--- config.mk ---
export PLATFORM = asap7
export DESIGN_NAME = axi_s_packet_dropper
export DESIGN_NICKNAME = d
export VERILOG_FILES = /design/src/rtl/axi_s_packet_dropper.sv
export SDC_FILE = /design/constraint.sdc
export NUM_CORES = 1
export LEC_CHECK = 0
export BUFFER_PORTS_ARGS = -buffer_cell BUFx4_ASAP7_75t_R
export CORE_MARGIN = 1
export CORE_UTILIZATION = 49
export CORNER = TC
export CTS_CLUSTER_DIAMETER = 15
export DETAILED_ROUTE_END_ITERATION = 12
export GPL_ROUTABILITY_DRIVEN = 0
export PLACE_DENSITY = 0.87
export SLEW_MARGIN = 20
export SYNTH_ARGS = -nofsm -noshare
export SYNTH_HDL_FRONTEND = slang
export SYNTH_SLANG_ARGS = --single-unit
export TNS_END_PERCENT = 50
--- constraint.sdc ---
# times in ps, capacitances in fF
create_clock -name clk -period 510 [get_ports clk]
set_input_delay 51 -clock clk [delete_from_list [all_inputs] [get_ports clk]]
set_output_delay 51 -clock clk [all_outputs]
set_load 3 [all_outputs]
--- src/rtl/axi_s_packet_dropper.sv ---
// Packet-granular AXI-stream dropper: one pass/drop decision per packet, taken at its first beat,
// with saturating pass/drop statistics counters.
module axi_s_packet_dropper #(
    parameter int DATA_WIDTH = 64,
    parameter int KEEP_WIDTH = DATA_WIDTH / 8,
    parameter int CNT_WIDTH  = 32
) (
    input  logic                  clk,
    input  logic                  rst,
    input  logic                  dropn,
    input  logic                  stat_clear,
    input  logic [DATA_WIDTH-1:0] s_packet_axis_tdata,
    input  logic                  s_packet_axis_tvalid,
    input  logic                  s_packet_axis_tlast,
    input  logic [KEEP_WIDTH-1:0] s_packet_axis_tkeep,
    output logic                  s_packet_axis_tready,
    output logic [DATA_WIDTH-1:0] m_packet_axis_tdata,
    output logic                  m_packet_axis_tvalid,
    output logic                  m_packet_axis_tlast,
    output logic [KEEP_WIDTH-1:0] m_packet_axis_tkeep,
    input  logic                  m_packet_axis_tready,
    output logic                  drop_active,
    output logic [CNT_WIDTH-1:0]  stat_pass_pkts,
    output logic [CNT_WIDTH-1:0]  stat_drop_pkts,
    output logic [CNT_WIDTH-1:0]  stat_drop_beats,
    output logic [1:0]            dbg_state_o
);

    // Handshake: a beat moves on a rising edge where tvalid and tready are both high; a
    // source holds tvalid and payload until accepted, and tvalid never waits on tready.
    typedef enum logic [1:0] {
        IDLE = 2'd0,
        PASS = 2'd1,
        DROP = 2'd2
    } state_t;

    localparam logic [CNT_WIDTH-1:0] CNT_MAX = '1;
    localparam logic [CNT_WIDTH-1:0] CNT_ONE = {{(CNT_WIDTH-1){1'b0}}, 1'b1};

    state_t               state_q, state_d;
    logic [CNT_WIDTH-1:0] pass_pkts_q, pass_pkts_d;
    logic [CNT_WIDTH-1:0] drop_pkts_q, drop_pkts_d;
    logic [CNT_WIDTH-1:0] drop_beats_q, drop_beats_d;
    logic                 pass_inc, drop_pkt_inc, drop_beat_inc;

    function automatic logic [CNT_WIDTH-1:0] cnt_next(input logic [CNT_WIDTH-1:0] c,
                                                      input logic inc, input logic clr);
        if (clr) return '0;
        if (inc && (c != CNT_MAX)) return c + CNT_ONE;
        return c;
    endfunction

    // The pass/drop decision lives in the state itself, so dropn is ignored outside IDLE.
    always_comb begin
        state_d              = state_q;
        s_packet_axis_tready = 1'b0;
        m_packet_axis_tvalid = 1'b0;
        pass_inc             = 1'b0;
        drop_pkt_inc         = 1'b0;
        drop_beat_inc        = 1'b0;
        case (state_q)
            IDLE: begin
                if (s_packet_axis_tvalid) state_d = dropn ? PASS : DROP;
            end
            PASS: begin
                m_packet_axis_tvalid = s_packet_axis_tvalid;
                s_packet_axis_tready = m_packet_axis_tready;
                if (s_packet_axis_tvalid && m_packet_axis_tready && s_packet_axis_tlast) begin
                    pass_inc = 1'b1;
                    state_d  = IDLE;
                end
            end
            DROP: begin
                s_packet_axis_tready = 1'b1;
                if (s_packet_axis_tvalid) begin
                    drop_beat_inc = 1'b1;
                    if (s_packet_axis_tlast) begin
                        drop_pkt_inc = 1'b1;
                        state_d      = IDLE;
                    end
                end
            end
            default: state_d = IDLE;
        endcase
        pass_pkts_d  = cnt_next(pass_pkts_q, pass_inc, stat_clear);
        drop_pkts_d  = cnt_next(drop_pkts_q, drop_pkt_inc, stat_clear);
        drop_beats_d = cnt_next(drop_beats_q, drop_beat_inc, stat_clear);
    end

    always_ff @(posedge clk) begin
        if (rst) begin
            state_q      <= IDLE;
            pass_pkts_q  <= '0;
            drop_pkts_q  <= '0;
            drop_beats_q <= '0;
        end else begin
            state_q      <= state_d;
            pass_pkts_q  <= pass_pkts_d;
            drop_pkts_q  <= drop_pkts_d;
            drop_beats_q <= drop_beats_d;
        end
    end

    // Payload is a straight wire; the master side ignores it whenever tvalid is low.
    assign m_packet_axis_tdata = s_packet_axis_tdata;
    assign m_packet_axis_tlast = s_packet_axis_tlast;
    assign m_packet_axis_tkeep = s_packet_axis_tkeep;

    assign drop_active     = (state_q == DROP);
    assign stat_pass_pkts  = pass_pkts_q;
    assign stat_drop_pkts  = drop_pkts_q;
    assign stat_drop_beats = drop_beats_q;
    // Debug view of the state: 0 = IDLE, 1 = PASS, 2 = DROP.
    assign dbg_state_o     = state_q;

endmodule

==> results of run 1 <==
-- state kept, by name, indices dropped and copies added (netlist names) --
name	flops
dbg_state_o	2
stat_drop_beats	32
stat_drop_pkts	32
stat_pass_pkts	32
-- cell usage after synthesis (7+ instances only) --
master | number | area (um2)
AND2x2_ASAP7_75t_R | 17 | 1.49
AND3x1_ASAP7_75t_R | 47 | 4.11
AND4x1_ASAP7_75t_R | 10 | 1.02
AND5x1_ASAP7_75t_R | 7 | 0.816
AO21x1_ASAP7_75t_R | 46 | 4.02
AOI211x1_ASAP7_75t_R | 10 | 1.75
AOI21x1_ASAP7_75t_R | 19 | 2.22
BUFx2_ASAP7_75t_R | 100 | 7.29
DFFHQNx1_ASAP7_75t_R | 98 | 28.6
INVx1_ASAP7_75t_R | 113 | 4.94
NAND2x1_ASAP7_75t_R | 19 | 1.66
NAND3x1_ASAP7_75t_R | 8 | 1.28
NOR2x1_ASAP7_75t_R | 28 | 2.45
NOR3x1_ASAP7_75t_R | 12 | 1.92
OA211x2_ASAP7_75t_R | 23 | 2.68
OA21x2_ASAP7_75t_R | 14 | 1.43
OAI21x1_ASAP7_75t_R | 9 | 1.05
OR2x2_ASAP7_75t_R | 16 | 1.40
OR3x1_ASAP7_75t_R | 29 | 2.54
OR4x1_ASAP7_75t_R | 37 | 3.78
OR5x1_ASAP7_75t_R | 15 | 1.75
-- metrics by stage --
| step | utilization, % | cells | hold slack [ps] | instance area (um2) |
|---|---|---|---|---|
| floorplan | - | 709 | 54.0 | 83.8 |
| global placement | 53.2 | 809 | 57.6 | 89.8 |
| detailed placement | 53.2 | 809 | 57.0 | 89.8 |
| CTS | 54.5 | 825 | 11.5 | 91.8 |
| global route | 54.5 | 825 | 10.6 | 91.8 |
| finish | 54.5 | 825 | 12.5 | 91.8 |
-- power by group --
group	internal [W]	total (W)	switching, W
clock network	0.0000658	0.000150	0.0000846
logic	0.00000622	0.0000174	0.0000111
registers	0.000226	0.000227	0.000000824
-- worst register-to-register path, stage by stage (launching register included) --
cell                  delay [ps]
DFFHQNx1_ASAP7_75t_R          70
OR5x1_ASAP7_75t_R             77
OR4x1_ASAP7_75t_R             75
OA31x2_ASAP7_75t_R            82
NAND3x1_ASAP7_75t_R           50
AND3x1_ASAP7_75t_R            31
-- final cells by class --
cell class	instances	area, um2
inverter	113	4.94
tap	96	2.80
multi-input combinational	391	42.0
clock inverter	5	0.510
sequential	98	28.6
timing repair buffer	111	11.4
fill	819	76.8
clock buffer	11	1.56
-- metal layers --
| layer | global-route usage [%] | share of wire, % | up-vias |
|---|---|---|---|
| M7 | 0 | 0 | - |
| M6 | 0.421 | 0.18 | 0 |
| M5 | 3.21 | 4.8 | 26 |
| M4 | 2.84 | 11 | 189 |
| M3 | 16.4 | 46 | 375 |
| M2 | 19.1 | 37 | 3088 |
| M1 | - | - | 2394 |
-- cells by family after synthesis --
family | count (synthesis)
XOR/XNOR | 4
AO/OA/AOI/OAI | 136
flip-flops | 98
buffers and inverters | 220
AND/OR/NAND/NOR | 251
-- worst paths after layout --
check | from | cells after the start | to | slack, ps
setup / recovery | stat_pass_pkts[3] | 5 | stat_pass_pkts[10] | 115
setup reg to reg | stat_pass_pkts[3] | 5 | stat_pass_pkts[10] | 115
hold / removal | rst | 3 | dbg_state_o[1] | 12
hold reg to reg | stat_drop_beats[8] | 1 | stat_drop_beats[8] | 56
-- placed cells by master, fill, tap and decap left out, types with 17 or more instances in the layout --
master / instances
AND2x2_ASAP7_75t_R: 17
AND3x1_ASAP7_75t_R: 47
AO21x1_ASAP7_75t_R: 46
AOI21x1_ASAP7_75t_R: 19
BUFx4_ASAP7_75t_R: 117
DFFHQNx1_ASAP7_75t_R: 98
INVx1_ASAP7_75t_R: 113
NAND2x1_ASAP7_75t_R: 19
NOR2x1_ASAP7_75t_R: 28
OA211x2_ASAP7_75t_R: 23
OR3x1_ASAP7_75t_R: 29
OR4x1_ASAP7_75t_R: 37
==> flow_summary.html, run 1 <==
<table>
<tr><th>Metric</th><th>Value</th></tr>
<tr><th colspan="2">Worst setup path</th></tr>
<tr><td>CP max-delay cell</td><td>OA31x2_ASAP7_75t_R</td></tr>
<tr><td>Biggest cell delay along the critical path</td><td>just over 80 ps</td></tr>
<tr><td>CP required</td><td>566 ps</td></tr>
<tr><td>Buffers &amp; Inverters on Critical Path</td><td>0</td></tr>
<tr><td>CP endpoint kind</td><td>flop</td></tr>
<tr><td>CP Class</td><td>reg -&gt; reg</td></tr>
<tr><td>Series of cell instances along the critical path</td><td>OR5x1 &gt; OR4x1 &gt; OA31x2 &gt; NAND3x1 &gt; AND3x1</td></tr>
<tr><td>Maximum fanout along the worst path</td><td>32</td></tr>
<tr><td>Startpoint types</td><td>flop</td></tr>
<tr><td>Delay-heaviest family, CP</td><td>simple AND/OR/NAND/NOR gates</td></tr>
<tr><td>CP Data Arrival Time</td><td>roughly 450 ps</td></tr>
<tr><th colspan="2">Clocking</th></tr>
<tr><td>Maximum buffer depth of the clock tree</td><td>2</td></tr>
<tr><td>TritonCTS clock tree</td><td>built</td></tr>
<tr><td>Clock buffers created by TritonCTS</td><td>9</td></tr>
<tr><td>Number of H-tree levels</td><td>3</td></tr>
<tr><td>Clock-pin slew on the worst setup and hold paths</td><td>about 31 ps</td></tr>
<tr><td>Number of gates resized after cts</td><td>0</td></tr>
<tr><td>Clock latency of the later-clocked register in the worst-skew pair</td><td>approximately 68 ps</td></tr>
<tr><td>CTS sink count</td><td>98</td></tr>
<tr><td>Clock root cell</td><td>BUFx4_ASAP7_75t_R</td></tr>
<tr><td>Post-CTS setup buffers</td><td>0</td></tr>
<tr><td>CTS Hold Buffers Added</td><td>0</td></tr>
<tr><th colspan="2">Global route</th></tr>
<tr><td>Global Route Usage Sum</td><td>8.56%</td></tr>
<tr><td>Number of global-route vias before repair</td><td>5,634</td></tr>
<tr><td>Maximum number of pins on one net before global-route repair</td><td>38</td></tr>
<tr><td>First-pass GRT wire length</td><td>~2600 um</td></tr>
<tr><td>Gr ovfl total</td><td>0</td></tr>
<tr><th colspan="2">Logic synthesis</th></tr>
<tr><td>Simple-gate portion of the synthesized area</td><td>between 20 and 30%</td></tr>
<tr><td>Complex-gate fraction of the synthesized area</td><td>between 15 and 20%</td></tr>
<tr><td>Number of distinct standard cells referenced by the synthesized netlist</td><td>32</td></tr>
<tr><td>Post-synthesis register bit count</td><td>between 90 and 100</td></tr>
<tr><td>Proportion of synthesized flip-flops having asynchronous set or reset</td><td>0%</td></tr>
<tr><td>Adder-cell area share of the yosys netlist</td><td>0%</td></tr>
<tr><td>Share of synthesized area occupied by flip-flops and latches</td><td>34.1%</td></tr>
<tr><td>Synthesized netlist cell count</td><td>709</td></tr>
<tr><td>Post-synth top flop</td><td>DFFHQNx1_ASAP7_75t_R</td></tr>
<tr><td>Main combinational cell family by area after synthesis</td><td>simple AND/OR/NAND/NOR gates</td></tr>
<tr><td>Xor/xnor share of the synthesized area</td><td>less than 1%</td></tr>
<tr><td>Warnings from Yosys</td><td>1</td></tr>
<tr><td>Post-Syn Area per Cell</td><td>0.118 um2</td></tr>
<tr><td>Post-synth net total</td><td>just under 800</td></tr>
<tr><td>Post-Syn Area</td><td>83.8 um2</td></tr>
<tr><th colspan="2">Routing</th></tr>
<tr><td>Number of nets still failing antenna checks after routing</td><td>0</td></tr>
<tr><td>Post-detailed-routing wire length</td><td>1640 um</td></tr>
<tr><td>M2 wire length</td><td>between 600 and 700 um</td></tr>
<tr><td>Residual DRC</td><td>0</td></tr>
<tr><td>Number of vias after detailed routing</td><td>about 6,100</td></tr>
<tr><td>Via density</td><td>approximately 7.4</td></tr>
<tr><td>M3 wire length</td><td>roughly 760 um</td></tr>
<tr><td>Initial DRT Pass Iterations</td><td>4</td></tr>
<tr><td>Initial DRC count</td><td>139</td></tr>
<tr><td>M4 WL post-DR</td><td>approximately 190 um</td></tr>
<tr><td>Wire per inst</td><td>1.98 um</td></tr>
<tr><th colspan="2">Floorplanning</th></tr>
<tr><td>Core Area</td><td>between 150 and 200 um2</td></tr>
<tr><td>Die area</td><td>227 um2</td></tr>
<tr><td>Number of placement rows</td><td>between 40 and 50</td></tr>
<tr><td>Starting density of the core</td><td>about half</td></tr>
<tr><td>Horizontal die dimension</td><td>15.1 um</td></tr>
<tr><td>Die span in y</td><td>15.1 um</td></tr>
<tr><td>Ports</td><td>between 200 and 300</td></tr>
<tr><th colspan="2">Timing</th></tr>
<tr><td>Total negative slack for setup checks</td><td>0 ps</td></tr>
<tr><td>RSZ-0062 raised after global routing</td><td>no</td></tr>
<tr><td>Part of the cycle the worst path needs</td><td>between 70% and 80%</td></tr>
<tr><td>Maximum clock skew at final layout</td><td>around 5.5 ps</td></tr>
<tr><td>Highest attainable clock frequency</td><td>about 2.5 GHz</td></tr>
<tr><td>Final hold vios</td><td>0</td></tr>
<tr><td>Worst Tran Pin Value</td><td>about 180 ps</td></tr>
<tr><td>Setup slack after layout</td><td>about 110 ps</td></tr>
<tr><td>Finish-stage setup viols</td><td>0</td></tr>
<tr><td>Slew Limit Fails</td><td>0</td></tr>
<tr><td>Slew HR</td><td>between 40% and 50%</td></tr>
<tr><td>Shortest clock period the worst path allows after layout</td><td>395 ps</td></tr>
<tr><th colspan="2">Finish</th></tr>
<tr><td>Number of diodes added for antenna fixing</td><td>0</td></tr>
<tr><td>Fin nets</td><td>803</td></tr>
<tr><td>Layout cell share with drive strength beyond 1</td><td>29.8%</td></tr>
<tr><td>Area Overhead vs Synth</td><td>9.64%</td></tr>
<tr><th colspan="2">Flow run</th></tr>
<tr><td>Maximum capacitance violations</td><td>0</td></tr>
<tr><th colspan="2">Status</th></tr>
<tr><td>Run status</td><td>completed</td></tr>
<tr><th colspan="2">Placement</th></tr>
<tr><td>Detailed placer's ending HPWL</td><td>1220 um</td></tr>
<tr><td>Count of port buffers added during placement</td><td>around 110</td></tr>
<tr><td>Post-placement worst setup slack</td><td>between 100 and 150 ps</td></tr>
<tr><th colspan="2">Power and ir drop</th></tr>
<tr><td>Leakage dissipation</td><td>90.3 nW</td></tr>
<tr><td>Total Power Consumption</td><td>slightly below 0.0004 W</td></tr>
<tr><td>PD cells</td><td>about 4300 nW/um2</td></tr>
<tr><td>Maximum ir drop on the vdd rail</td><td>approximately 1.8 mV</td></tr>
<tr><th colspan="2">Hold path</th></tr>
<tr><td>HP Class</td><td>in -&gt; reg</td></tr>
</table>
No activity file was read; power rests on OpenSTA's default activity.
==> run 2, diff against run 1 <==
- clock period: 510 -> 400 ps (I/O delays scaled with it)
==> flow_summary.html, run 2 (synthesis results as in run 1) <==
<table>
<tr><th>Metric</th><th>Value</th></tr>
<tr><th colspan="2">Clocking</th></tr>
<tr><td>Clock-pin slew on the worst setup and hold paths</td><td>31 ps (about the same)</td></tr>
<tr><td>Maximum buffer depth of the clock tree</td><td>2 (unchanged)</td></tr>
<tr><td>CTS sink count</td><td>98 (unchanged)</td></tr>
<tr><td>TritonCTS clock tree</td><td>built</td></tr>
<tr><td>Clock root cell</td><td>BUFx4_ASAP7_75t_R</td></tr>
<tr><td>CTS Hold Buffers Added</td><td>0 (unchanged)</td></tr>
<tr><td>Clock latency of the later-clocked register in the worst-skew pair</td><td>68 ps (about the same)</td></tr>
<tr><td>Clock buffers created by TritonCTS</td><td>9 (unchanged)</td></tr>
<tr><td>Number of H-tree levels</td><td>3 (unchanged)</td></tr>
<tr><td>Post-CTS setup buffers</td><td>0 (unchanged)</td></tr>
<tr><td>Number of gates resized after cts</td><td>0 (unchanged)</td></tr>
<tr><th colspan="2">Finish</th></tr>
<tr><td>Layout cell share with drive strength beyond 1</td><td>30.2% (+0.38 points)</td></tr>
<tr><td>Fin nets</td><td>807 (+0.50%)</td></tr>
<tr><td>Most frequent standard cell in the layout excluding fill and tap cells</td><td>BUFx4_ASAP7_75t_R</td></tr>
<tr><td>Number of diodes added for antenna fixing</td><td>0 (unchanged)</td></tr>
<tr><td>Most frequent cells in the layout</td><td>BUFx4_ASAP7_75t_R (117), INVx1_ASAP7_75t_R (113), DFFHQNx1_ASAP7_75t_R (98), AND3x1_ASAP7_75t_R (47), AO21x1_ASAP7_75t_R (46)</td></tr>
<tr><td>Area Overhead vs Synth</td><td>10.1%</td></tr>
<tr><td>Fill cell total of the finished layout</td><td>814 (-0.61%)</td></tr>
<tr><th colspan="2">Timing</th></tr>
<tr><td>Part of the cycle the worst path needs</td><td>95.0% (+18 points)</td></tr>
<tr><td>Final hold vios</td><td>0 (unchanged)</td></tr>
<tr><td>Slew HR</td><td>50.0% (+5.1 points)</td></tr>
<tr><td>Total negative slack for setup checks</td><td>0 ps (unchanged)</td></tr>
<tr><td>Maximum clock skew at final layout</td><td>6.96 ps (+1.49 ps)</td></tr>
<tr><td>RSZ-0062 raised after global routing</td><td>no</td></tr>
<tr><td>Slew Limit Fails</td><td>0 (unchanged)</td></tr>
<tr><td>Highest attainable clock frequency</td><td>2.63 GHz (+4.0%)</td></tr>
<tr><td>Worst Tran Pin Value</td><td>160 ps (-16.2 ps)</td></tr>
<tr><td>Shortest clock period the worst path allows after layout</td><td>380 ps (-15.0 ps)</td></tr>
<tr><td>Finish-stage setup viols</td><td>0 (unchanged)</td></tr>
<tr><th colspan="2">Status</th></tr>
<tr><td>Run status</td><td>completed</td></tr>
<tr><th colspan="2">Worst setup path</th></tr>
<tr><td>Startpoint types</td><td>flop</td></tr>
<tr><td>Maximum fanout along the worst path</td><td>32 (unchanged)</td></tr>
<tr><td>Startpoint of the lowest-slack register-to-register path</td><td>stat_pass_pkts[5]</td></tr>
<tr><td>CP endpoint kind</td><td>flop</td></tr>
<tr><td>Register-to-Register Setup Slack</td><td>20 ps (-95 ps)</td></tr>
<tr><td>R2R depth</td><td>5 (unchanged)</td></tr>
<tr><td>Reg-to-reg endpoint</td><td>stat_pass_pkts[10]</td></tr>
<tr><td>CP Class</td><td>reg -&gt; reg</td></tr>
<tr><td>CP required</td><td>455 ps (-110 ps)</td></tr>
<tr><td>CP Data Arrival Time</td><td>436 ps (-15 ps)</td></tr>
<tr><th colspan="2">Floorplanning</th></tr>
<tr><td>Die area</td><td>227 um2 (unchanged)</td></tr>
<tr><td>Ports</td><td>253 (unchanged)</td></tr>
<tr><td>Number of placement rows</td><td>48 (unchanged)</td></tr>
<tr><td>Die span in y</td><td>15.1 um (unchanged)</td></tr>
<tr><td>Core Area</td><td>169 um2 (unchanged)</td></tr>
<tr><td>Horizontal die dimension</td><td>15.1 um (unchanged)</td></tr>
<tr><td>Starting density of the core</td><td>49.7% (unchanged)</td></tr>
<tr><th colspan="2">Placement</th></tr>
<tr><td>Detailed placer's ending HPWL</td><td>1260 um (+2.7%)</td></tr>
<tr><td>Count of port buffers added during placement</td><td>108 (unchanged)</td></tr>
<tr><th colspan="2">Routing</th></tr>
<tr><td>Post-detailed-routing wire length</td><td>1670 um (+2.3%)</td></tr>
<tr><td>Residual DRC</td><td>0 (unchanged)</td></tr>
<tr><td>Via density</td><td>7.48 (+1.6%)</td></tr>
<tr><td>Number of vias after detailed routing</td><td>6,199 (+2.1%)</td></tr>
<tr><td>Wire per inst</td><td>2.02 um (+1.8%)</td></tr>
<tr><td>Number of nets still failing antenna checks after routing</td><td>0 (unchanged)</td></tr>
<tr><td>Initial DRC count</td><td>114 (-18%)</td></tr>
<tr><td>Initial DRT Pass Iterations</td><td>4 (unchanged)</td></tr>
<tr><th colspan="2">Power and ir drop</th></tr>
<tr><td>Total Power Consumption</td><td>0.000495 W (+25%)</td></tr>
<tr><td>Switching Fraction</td><td>23.9% (-0.52 points)</td></tr>
<tr><td>PD cells</td><td>5360 nW/um2 (+25%)</td></tr>
<tr><td>Clock network fraction of total power</td><td>37.0% (-1.1 points)</td></tr>
<tr><td>Combinational share of power</td><td>4.5% (about the same)</td></tr>
<tr><td>Net switching component of the power</td><td>0.000118 W (+23%)</td></tr>
<tr><td>Internal Dissipation</td><td>0.000376 W (+26%)</td></tr>
<tr><td>Maximum ir drop on the vdd rail</td><td>2.84 mV (+62%)</td></tr>
<tr><td>Leakage dissipation</td><td>90.7 nW (+0.40%)</td></tr>
<tr><td>Portion of total power attributed to sequential cells</td><td>58.5% (+1.0 points)</td></tr>
<tr><th colspan="2">Global route</th></tr>
<tr><td>Maximum number of pins on one net before global-route repair</td><td>38 (unchanged)</td></tr>
<tr><td>Gr ovfl total</td><td>0 (unchanged)</td></tr>
<tr><td>Global Route Usage Sum</td><td>8.82% (+0.26 points)</td></tr>
<tr><td>First-pass GRT wire length</td><td>2650 um (+2.0%)</td></tr>
<tr><td>Number of global-route vias before repair</td><td>5,674 (+0.71%)</td></tr>
<tr><th colspan="2">Hold path</th></tr>
<tr><td>Worst Hold Path Cells</td><td>3 (unchanged)</td></tr>
<tr><td>Hold_sp</td><td>rst</td></tr>
<tr><td>Hold path endpoint</td><td>dbg_state_o[1]</td></tr>
<tr><td>HP Class</td><td>in -&gt; reg</td></tr>
<tr><th colspan="2">Flow run</th></tr>
<tr><td>Maximum capacitance violations</td><td>0 (unchanged)</td></tr>
</table>
run 2: changes by cell type in the layout (fill, tap and decap cells not counted), sizes merged:
| cell | delta |
|---|---|
| BUF | +5 |
| INV | -2 |
| CKINVDC | +1 |
run 2: worst max-delay path by stage:
stage,from,to,slack [ps]
final,stat_pass_pkts[5],stat_pass_pkts[10],20
after CTS,stat_pass_pkts[5],stat_pass_pkts[10],22
after global routing,stat_pass_pkts[5],stat_pass_pkts[10],10
after floorplan,stat_pass_pkts[3],stat_pass_pkts[31],72
after detailed placement,stat_pass_pkts[5],stat_pass_pkts[10],23
after global placement,stat_pass_pkts[5],stat_pass_pkts[10],26
run 2: metrics by stage:
stage,utilization (%),setup WS [ps],hold slack [ps],area [um2],instances
floorplan,-,71.5,49.6,83.8,709
global placement,53.4,26.2,57.5,90.1,813
detailed placement,53.4,22.8,57.3,90.1,813
CTS,54.7,22.1,1.73,92.2,829
global route,54.7,10.3,1.67,92.2,829
finish,54.7,19.9,3.54,92.2,829
run 2: final cells by class:
class | count | area (um2) | area share [%]
inverters | 113 | 4.94 | 5.36
well taps | 96 | 2.80 | 3.04
clock inverters | 4 | 0.569 | 0.617
flip-flops and latches | 98 | 28.6 | 31.0
repair buffers | 115 | 11.7 | 12.7
clock buffers | 12 | 1.59 | 1.72
multi-input cells | 391 | 42.0 | 45.6
run 2: routing by layer:
| metal | global-route usage, % | wire (um) | vias to the layer above |
|---|---|---|---|
| M2 | 18.9 | 598 | 3213 |
| M3 | 17.7 | 801 | 366 |
| M7 | 0 | 0 | - |
| M4 | 3.10 | 195 | 192 |
| M1 | - | - | 2402 |
| M5 | 3.03 | 74 | 26 |
| M6 | 0.421 | 3 | 0 |
run 2: critical path: stages (launching register included):
cell	delay, ps
DFFHQNx1_ASAP7_75t_R	74
OR5x2_ASAP7_75t_R	63
OR4x1_ASAP7_75t_R	69
OA31x2_ASAP7_75t_R	81
NAND3x1_ASAP7_75t_R	48
AND3x1_ASAP7_75t_R	31
run 2: power by group through the flow:
stage               combinational, W  clock, W  sequential [W]
finish                     0.0000223  0.000183        0.000289
global route               0.0000234  0.000192        0.000289
CTS                        0.0000223  0.000183        0.000289
detailed placement         0.0000223         0        0.000302
global placement           0.0000222         0        0.000302
floorplan                  0.0000409         0        0.000301
==> run 3, diff against run 2 <==
- ABC_AREA: default -> 1
- CAP_MARGIN: default -> 20
- PLACE_DENSITY: 0.87 -> 0.84
==> flow_summary.html, run 3 <==
<table>
<tr><th>Metric</th><th>Value</th></tr>
<tr><th colspan="2">Worst setup path</th></tr>
<tr><td>Maximum fanout along the worst path</td><td>20 (-38%)</td></tr>
<tr><td>Buffers &amp; Inverters on Critical Path</td><td>1 (+1)</td></tr>
<tr><td>CP Class</td><td>reg -&gt; reg</td></tr>
<tr><td>Biggest cell delay along the critical path</td><td>77 ps (-4 ps)</td></tr>
<tr><td>CP required</td><td>458 ps (+3 ps)</td></tr>
<tr><td>CP endpoint kind</td><td>flop</td></tr>
<tr><td>CP max-delay cell</td><td>DFFHQNx1_ASAP7_75t_R</td></tr>
<tr><td>Startpoint types</td><td>flop</td></tr>
<tr><td>Series of cell instances along the critical path</td><td>NOR2x1 &gt; NAND2x1 &gt; NOR2x2 &gt; NAND2x2 &gt; OAI21x1 &gt; INVx2 &gt; NAND2x1 &gt; AND2x2 &gt; NOR2x1</td></tr>
<tr><td>Delay-heaviest family, CP</td><td>simple AND/OR/NAND/NOR gates</td></tr>
<tr><td>CP Data Arrival Time</td><td>402 ps (-33 ps)</td></tr>
<tr><th colspan="2">Floorplanning</th></tr>
<tr><td>Ports</td><td>253 (unchanged)</td></tr>
<tr><td>Die span in y</td><td>16.6 um (+10%)</td></tr>
<tr><td>Starting density of the core</td><td>50.1% (+0.44 points)</td></tr>
<tr><td>Die area</td><td>276 um2 (+21%)</td></tr>
<tr><td>Number of placement rows</td><td>53 (+10%)</td></tr>
<tr><td>Core Area</td><td>209 um2 (+24%)</td></tr>
<tr><td>Horizontal die dimension</td><td>16.6 um (+10%)</td></tr>
<tr><th colspan="2">Finish</th></tr>
<tr><td>Most frequent standard cell in the layout excluding fill and tap cells</td><td>NOR2x1_ASAP7_75t_R</td></tr>
<tr><td>Sequential Area</td><td>28.6 um2 (unchanged)</td></tr>
<tr><td>Area Overhead vs Synth</td><td>9.01%</td></tr>
<tr><td>Post-layout utilization of the core</td><td>54.6% (-0.058 points)</td></tr>
<tr><td>Multi-input gate area</td><td>62.1 um2 (+48%)</td></tr>
<tr><td>Fill cell total of the finished layout</td><td>1,126 (+38%)</td></tr>
<tr><td>Number of diodes added for antenna fixing</td><td>0 (unchanged)</td></tr>
<tr><td>Fin nets</td><td>1,059 (+31%)</td></tr>
<tr><td>Most frequent cells in the layout</td><td>NOR2x1_ASAP7_75t_R (183), INVx1_ASAP7_75t_R (129), NAND2x1_ASAP7_75t_R (126), BUFx4_ASAP7_75t_R (117), DFFHQNx1_ASAP7_75t_R (98)</td></tr>
<tr><td>Layout cell share with drive strength beyond 1</td><td>24.5% (-5.7 points)</td></tr>
<tr><th colspan="2">Timing</th></tr>
<tr><td>Shortest clock period the worst path allows after layout</td><td>344 ps (-35.7 ps)</td></tr>
<tr><td>Worst Tran Pin Value</td><td>173 ps (+13.2 ps)</td></tr>
<tr><td>RSZ-0062 raised after global routing</td><td>no</td></tr>
<tr><td>Slew HR</td><td>45.9% (-4.1 points)</td></tr>
<tr><td>Total negative slack for setup checks</td><td>0 ps (unchanged)</td></tr>
<tr><td>Finish-stage setup viols</td><td>0 (unchanged)</td></tr>
<tr><td>Maximum clock skew at final layout</td><td>7.16 ps (+0.197 ps)</td></tr>
<tr><td>Highest attainable clock frequency</td><td>2.90 GHz (+10%)</td></tr>
<tr><td>Slew Limit Fails</td><td>0 (unchanged)</td></tr>
<tr><td>Final hold vios</td><td>0 (unchanged)</td></tr>
<tr><td>Part of the cycle the worst path needs</td><td>86.1% (-8.9 points)</td></tr>
<tr><th colspan="2">Logic synthesis</th></tr>
<tr><td>Post-synth top cells</td><td>NOR2x1_ASAP7_75t_R (183), INVx1_ASAP7_75t_R (130), NAND2x1_ASAP7_75t_R (126)</td></tr>
<tr><td>Post-synthesis register bit count</td><td>98 (unchanged)</td></tr>
<tr><td>Synthesized netlist cell count</td><td>954 (+35%)</td></tr>
<tr><td>Proportion of synthesized flip-flops having asynchronous set or reset</td><td>0% (unchanged)</td></tr>
<tr><td>Post-synth net total</td><td>1,033 (+31%)</td></tr>
<tr><td>Number of distinct standard cells referenced by the synthesized netlist</td><td>26 (-19%)</td></tr>
<tr><td>Post-synth top flop</td><td>DFFHQNx1_ASAP7_75t_R</td></tr>
<tr><td>Warnings from Yosys</td><td>1 (unchanged)</td></tr>
<tr><td>Post-Syn Area</td><td>105 um2 (+25%)</td></tr>
<tr><td>Share of synthesized area occupied by flip-flops and latches</td><td>27.3% (-6.8 points)</td></tr>
<tr><td>Post-Syn Area per Cell</td><td>0.110 um2 (-7.2%)</td></tr>
<tr><td>Leading cell type by number of instances after synthesis</td><td>NOR2x1_ASAP7_75t_R</td></tr>
<tr><td>Yosys top cell area share</td><td>27.3% (-6.8 points)</td></tr>
<tr><td>Cell taking the most area after synthesis</td><td>DFFHQNx1_ASAP7_75t_R</td></tr>
<tr><td>Biggest area contributors in the synthesized netlist</td><td>DFFHQNx1_ASAP7_75t_R (27%), NOR2x1_ASAP7_75t_R (15%), NAND2x1_ASAP7_75t_R (11%), BUFx2_ASAP7_75t_R (6.0%), INVx1_ASAP7_75t_R (5.4%)</td></tr>
<tr><th colspan="2">Routing</th></tr>
<tr><td>Via density</td><td>6.75 (-9.7%)</td></tr>
<tr><td>Number of vias after detailed routing</td><td>7,360 (+19%)</td></tr>
<tr><td>Post-detailed-routing wire length</td><td>2050 um (+23%)</td></tr>
<tr><td>Number of nets still failing antenna checks after routing</td><td>0 (unchanged)</td></tr>
<tr><td>Initial DRT Pass Iterations</td><td>4 (unchanged)</td></tr>
<tr><td>M2 wire length</td><td>773 um (+29%)</td></tr>
<tr><td>Initial DRC count</td><td>89 (-22%)</td></tr>
<tr><td>Residual DRC</td><td>0 (unchanged)</td></tr>
<tr><td>M3 wire length</td><td>991 um (+24%)</td></tr>
<tr><td>M4 WL post-DR</td><td>206 um (+5.6%)</td></tr>
<tr><td>Wire per inst</td><td>1.88 um (-6.8%)</td></tr>
<tr><th colspan="2">Clocking</th></tr>
<tr><td>Clock-pin slew on the worst setup and hold paths</td><td>28 ps (-3 ps)</td></tr>
<tr><td>CTS sink count</td><td>98 (unchanged)</td></tr>
<tr><td>Clock buffers created by TritonCTS</td><td>9 (unchanged)</td></tr>
<tr><td>CTS Hold Buffers Added</td><td>0 (unchanged)</td></tr>
<tr><td>Maximum buffer depth of the clock tree</td><td>2 (unchanged)</td></tr>
<tr><td>Post-CTS setup buffers</td><td>0 (unchanged)</td></tr>
<tr><td>Number of H-tree levels</td><td>3 (unchanged)</td></tr>
<tr><td>Clock latency of the later-clocked register in the worst-skew pair</td><td>69 ps (about the same)</td></tr>
<tr><td>Clock root cell</td><td>BUFx4_ASAP7_75t_R</td></tr>
<tr><td>TritonCTS clock tree</td><td>built</td></tr>
<tr><td>Number of gates resized after cts</td><td>0 (unchanged)</td></tr>
<tr><th colspan="2">Placement</th></tr>
<tr><td>Count of port buffers added during placement</td><td>108 (unchanged)</td></tr>
<tr><td>Detailed placer's ending HPWL</td><td>1600 um (+28%)</td></tr>
<tr><th colspan="2">Flow run</th></tr>
<tr><td>Maximum capacitance violations</td><td>0 (unchanged)</td></tr>
<tr><th colspan="2">Global route</th></tr>
<tr><td>Number of global-route vias before repair</td><td>6,980 (+23%)</td></tr>
<tr><td>Gr ovfl total</td><td>0 (unchanged)</td></tr>
<tr><td>First-pass GRT wire length</td><td>3310 um (+25%)</td></tr>
<tr><td>Maximum number of pins on one net before global-route repair</td><td>49 (+29%)</td></tr>
<tr><td>Global Route Usage Sum</td><td>9.06% (+0.24 points)</td></tr>
<tr><th colspan="2">Status</th></tr>
<tr><td>Run status</td><td>completed</td></tr>
<tr><th colspan="2">Power and ir drop</th></tr>
<tr><td>PD cells</td><td>4730 nW/um2 (-12%)</td></tr>
<tr><td>Maximum ir drop on the vdd rail</td><td>2.07 mV (-27%)</td></tr>
<tr><td>Leakage dissipation</td><td>104 nW (+15%)</td></tr>
<tr><th colspan="2">Hold path</th></tr>
<tr><td>HP Class</td><td>in -&gt; reg</td></tr>
</table>
## run 3: changes by cell type after synthesis, moves of 14 or more
cell | before | now
AND2x2_ASAP7_75t_R | 17 | 41
NOR2x1_ASAP7_75t_R | 28 | 183
OA211x2_ASAP7_75t_R | 23 | 0
AOI21x1_ASAP7_75t_R | 19 | 48
OAI21x1_ASAP7_75t_R | 9 | 36
AND3x1_ASAP7_75t_R | 47 | 28
OR3x1_ASAP7_75t_R | 29 | 2
NAND2x1_ASAP7_75t_R | 19 | 126
BUFx2_ASAP7_75t_R | 100 | 86
INVx1_ASAP7_75t_R | 113 | 130
OA21x2_ASAP7_75t_R | 14 | 37
OR5x1_ASAP7_75t_R | 15 | 0
OR4x1_ASAP7_75t_R | 37 | 1
NAND3x1_ASAP7_75t_R | 8 | 33
## run 3: final cells by class
class,count,area share [%]
multi-input cells,620,54.5
flip-flops and latches,98,25.1
repair buffers,116,10.4
inverters,135,5.27
well taps,106,2.71
clock buffers,14,2.03
clock inverters,1,0.0640
## run 3: layer usage
| layer | part of all wire [%] | global-route usage (%) |
|---|---|---|
| M2 | 38 | 20.4 |
| M3 | 48 | 18.2 |
| M4 | 10 | 2.59 |
| M5 | 3.5 | 2.48 |
| M6 | 0.34 | 0.522 |
| M7 | 0 | 0 |
## run 3: logic make-up after synthesis
kind of cell	Yosys count	share of synthesized area [%]
and+or+nand+nor	446	41.2
AOI/OAI and AO/OA	166	16.9
DFF	98	27.3
xor gates and xnor gates	8	1.23
buffers and inverters	236	13.3
## run 3: tightest hold or removal path, stage by stage
cell	delay, ps
BUFx4_ASAP7_75t_R	22
INVx1_ASAP7_75t_R	10
OR4x1_ASAP7_75t_R	18
AOI21x1_ASAP7_75t_R	9
## run 3: where the power goes
part	total (W)	switching, W	internal [W]
clock	0.000217	0.0000999	0.000117
sequential	0.000289	0.000000806	0.000288
combinational	0.0000335	0.0000215	0.0000119
total	0.000539	0.000122	0.000417
## run 3: metrics by stage
stage | setup WS [ps] | total power, W | instances | instance area, um2 | hold slack [ps]
global route | 42.2 | 0.000551 | 1090 | 114 | 12.5
CTS | 58.6 | 0.000541 | 1089 | 114 | 1.43
detailed placement | 55.9 | 0.000335 | 1074 | 111 | 58.1
floorplan | 110 | 0.000353 | 954 | 105 | 55.6
finish | 55.6 | 0.000539 | 1090 | 114 | 16.1
global placement | 60.7 | 0.000335 | 1074 | 111 | 57.6
## run 3: path summary, 6_finish.rpt
kind,slack [ps],cells after the start,to,startpoint
setup reg to reg,56,9,stat_drop_pkts[7],stat_drop_pkts[6]
hold reg to reg,57,1,stat_pass_pkts[23],stat_pass_pkts[23]
hold / removal,16,4,dbg_state_o[0],dropn
setup / recovery,56,9,stat_drop_pkts[7],stat_drop_pkts[6]
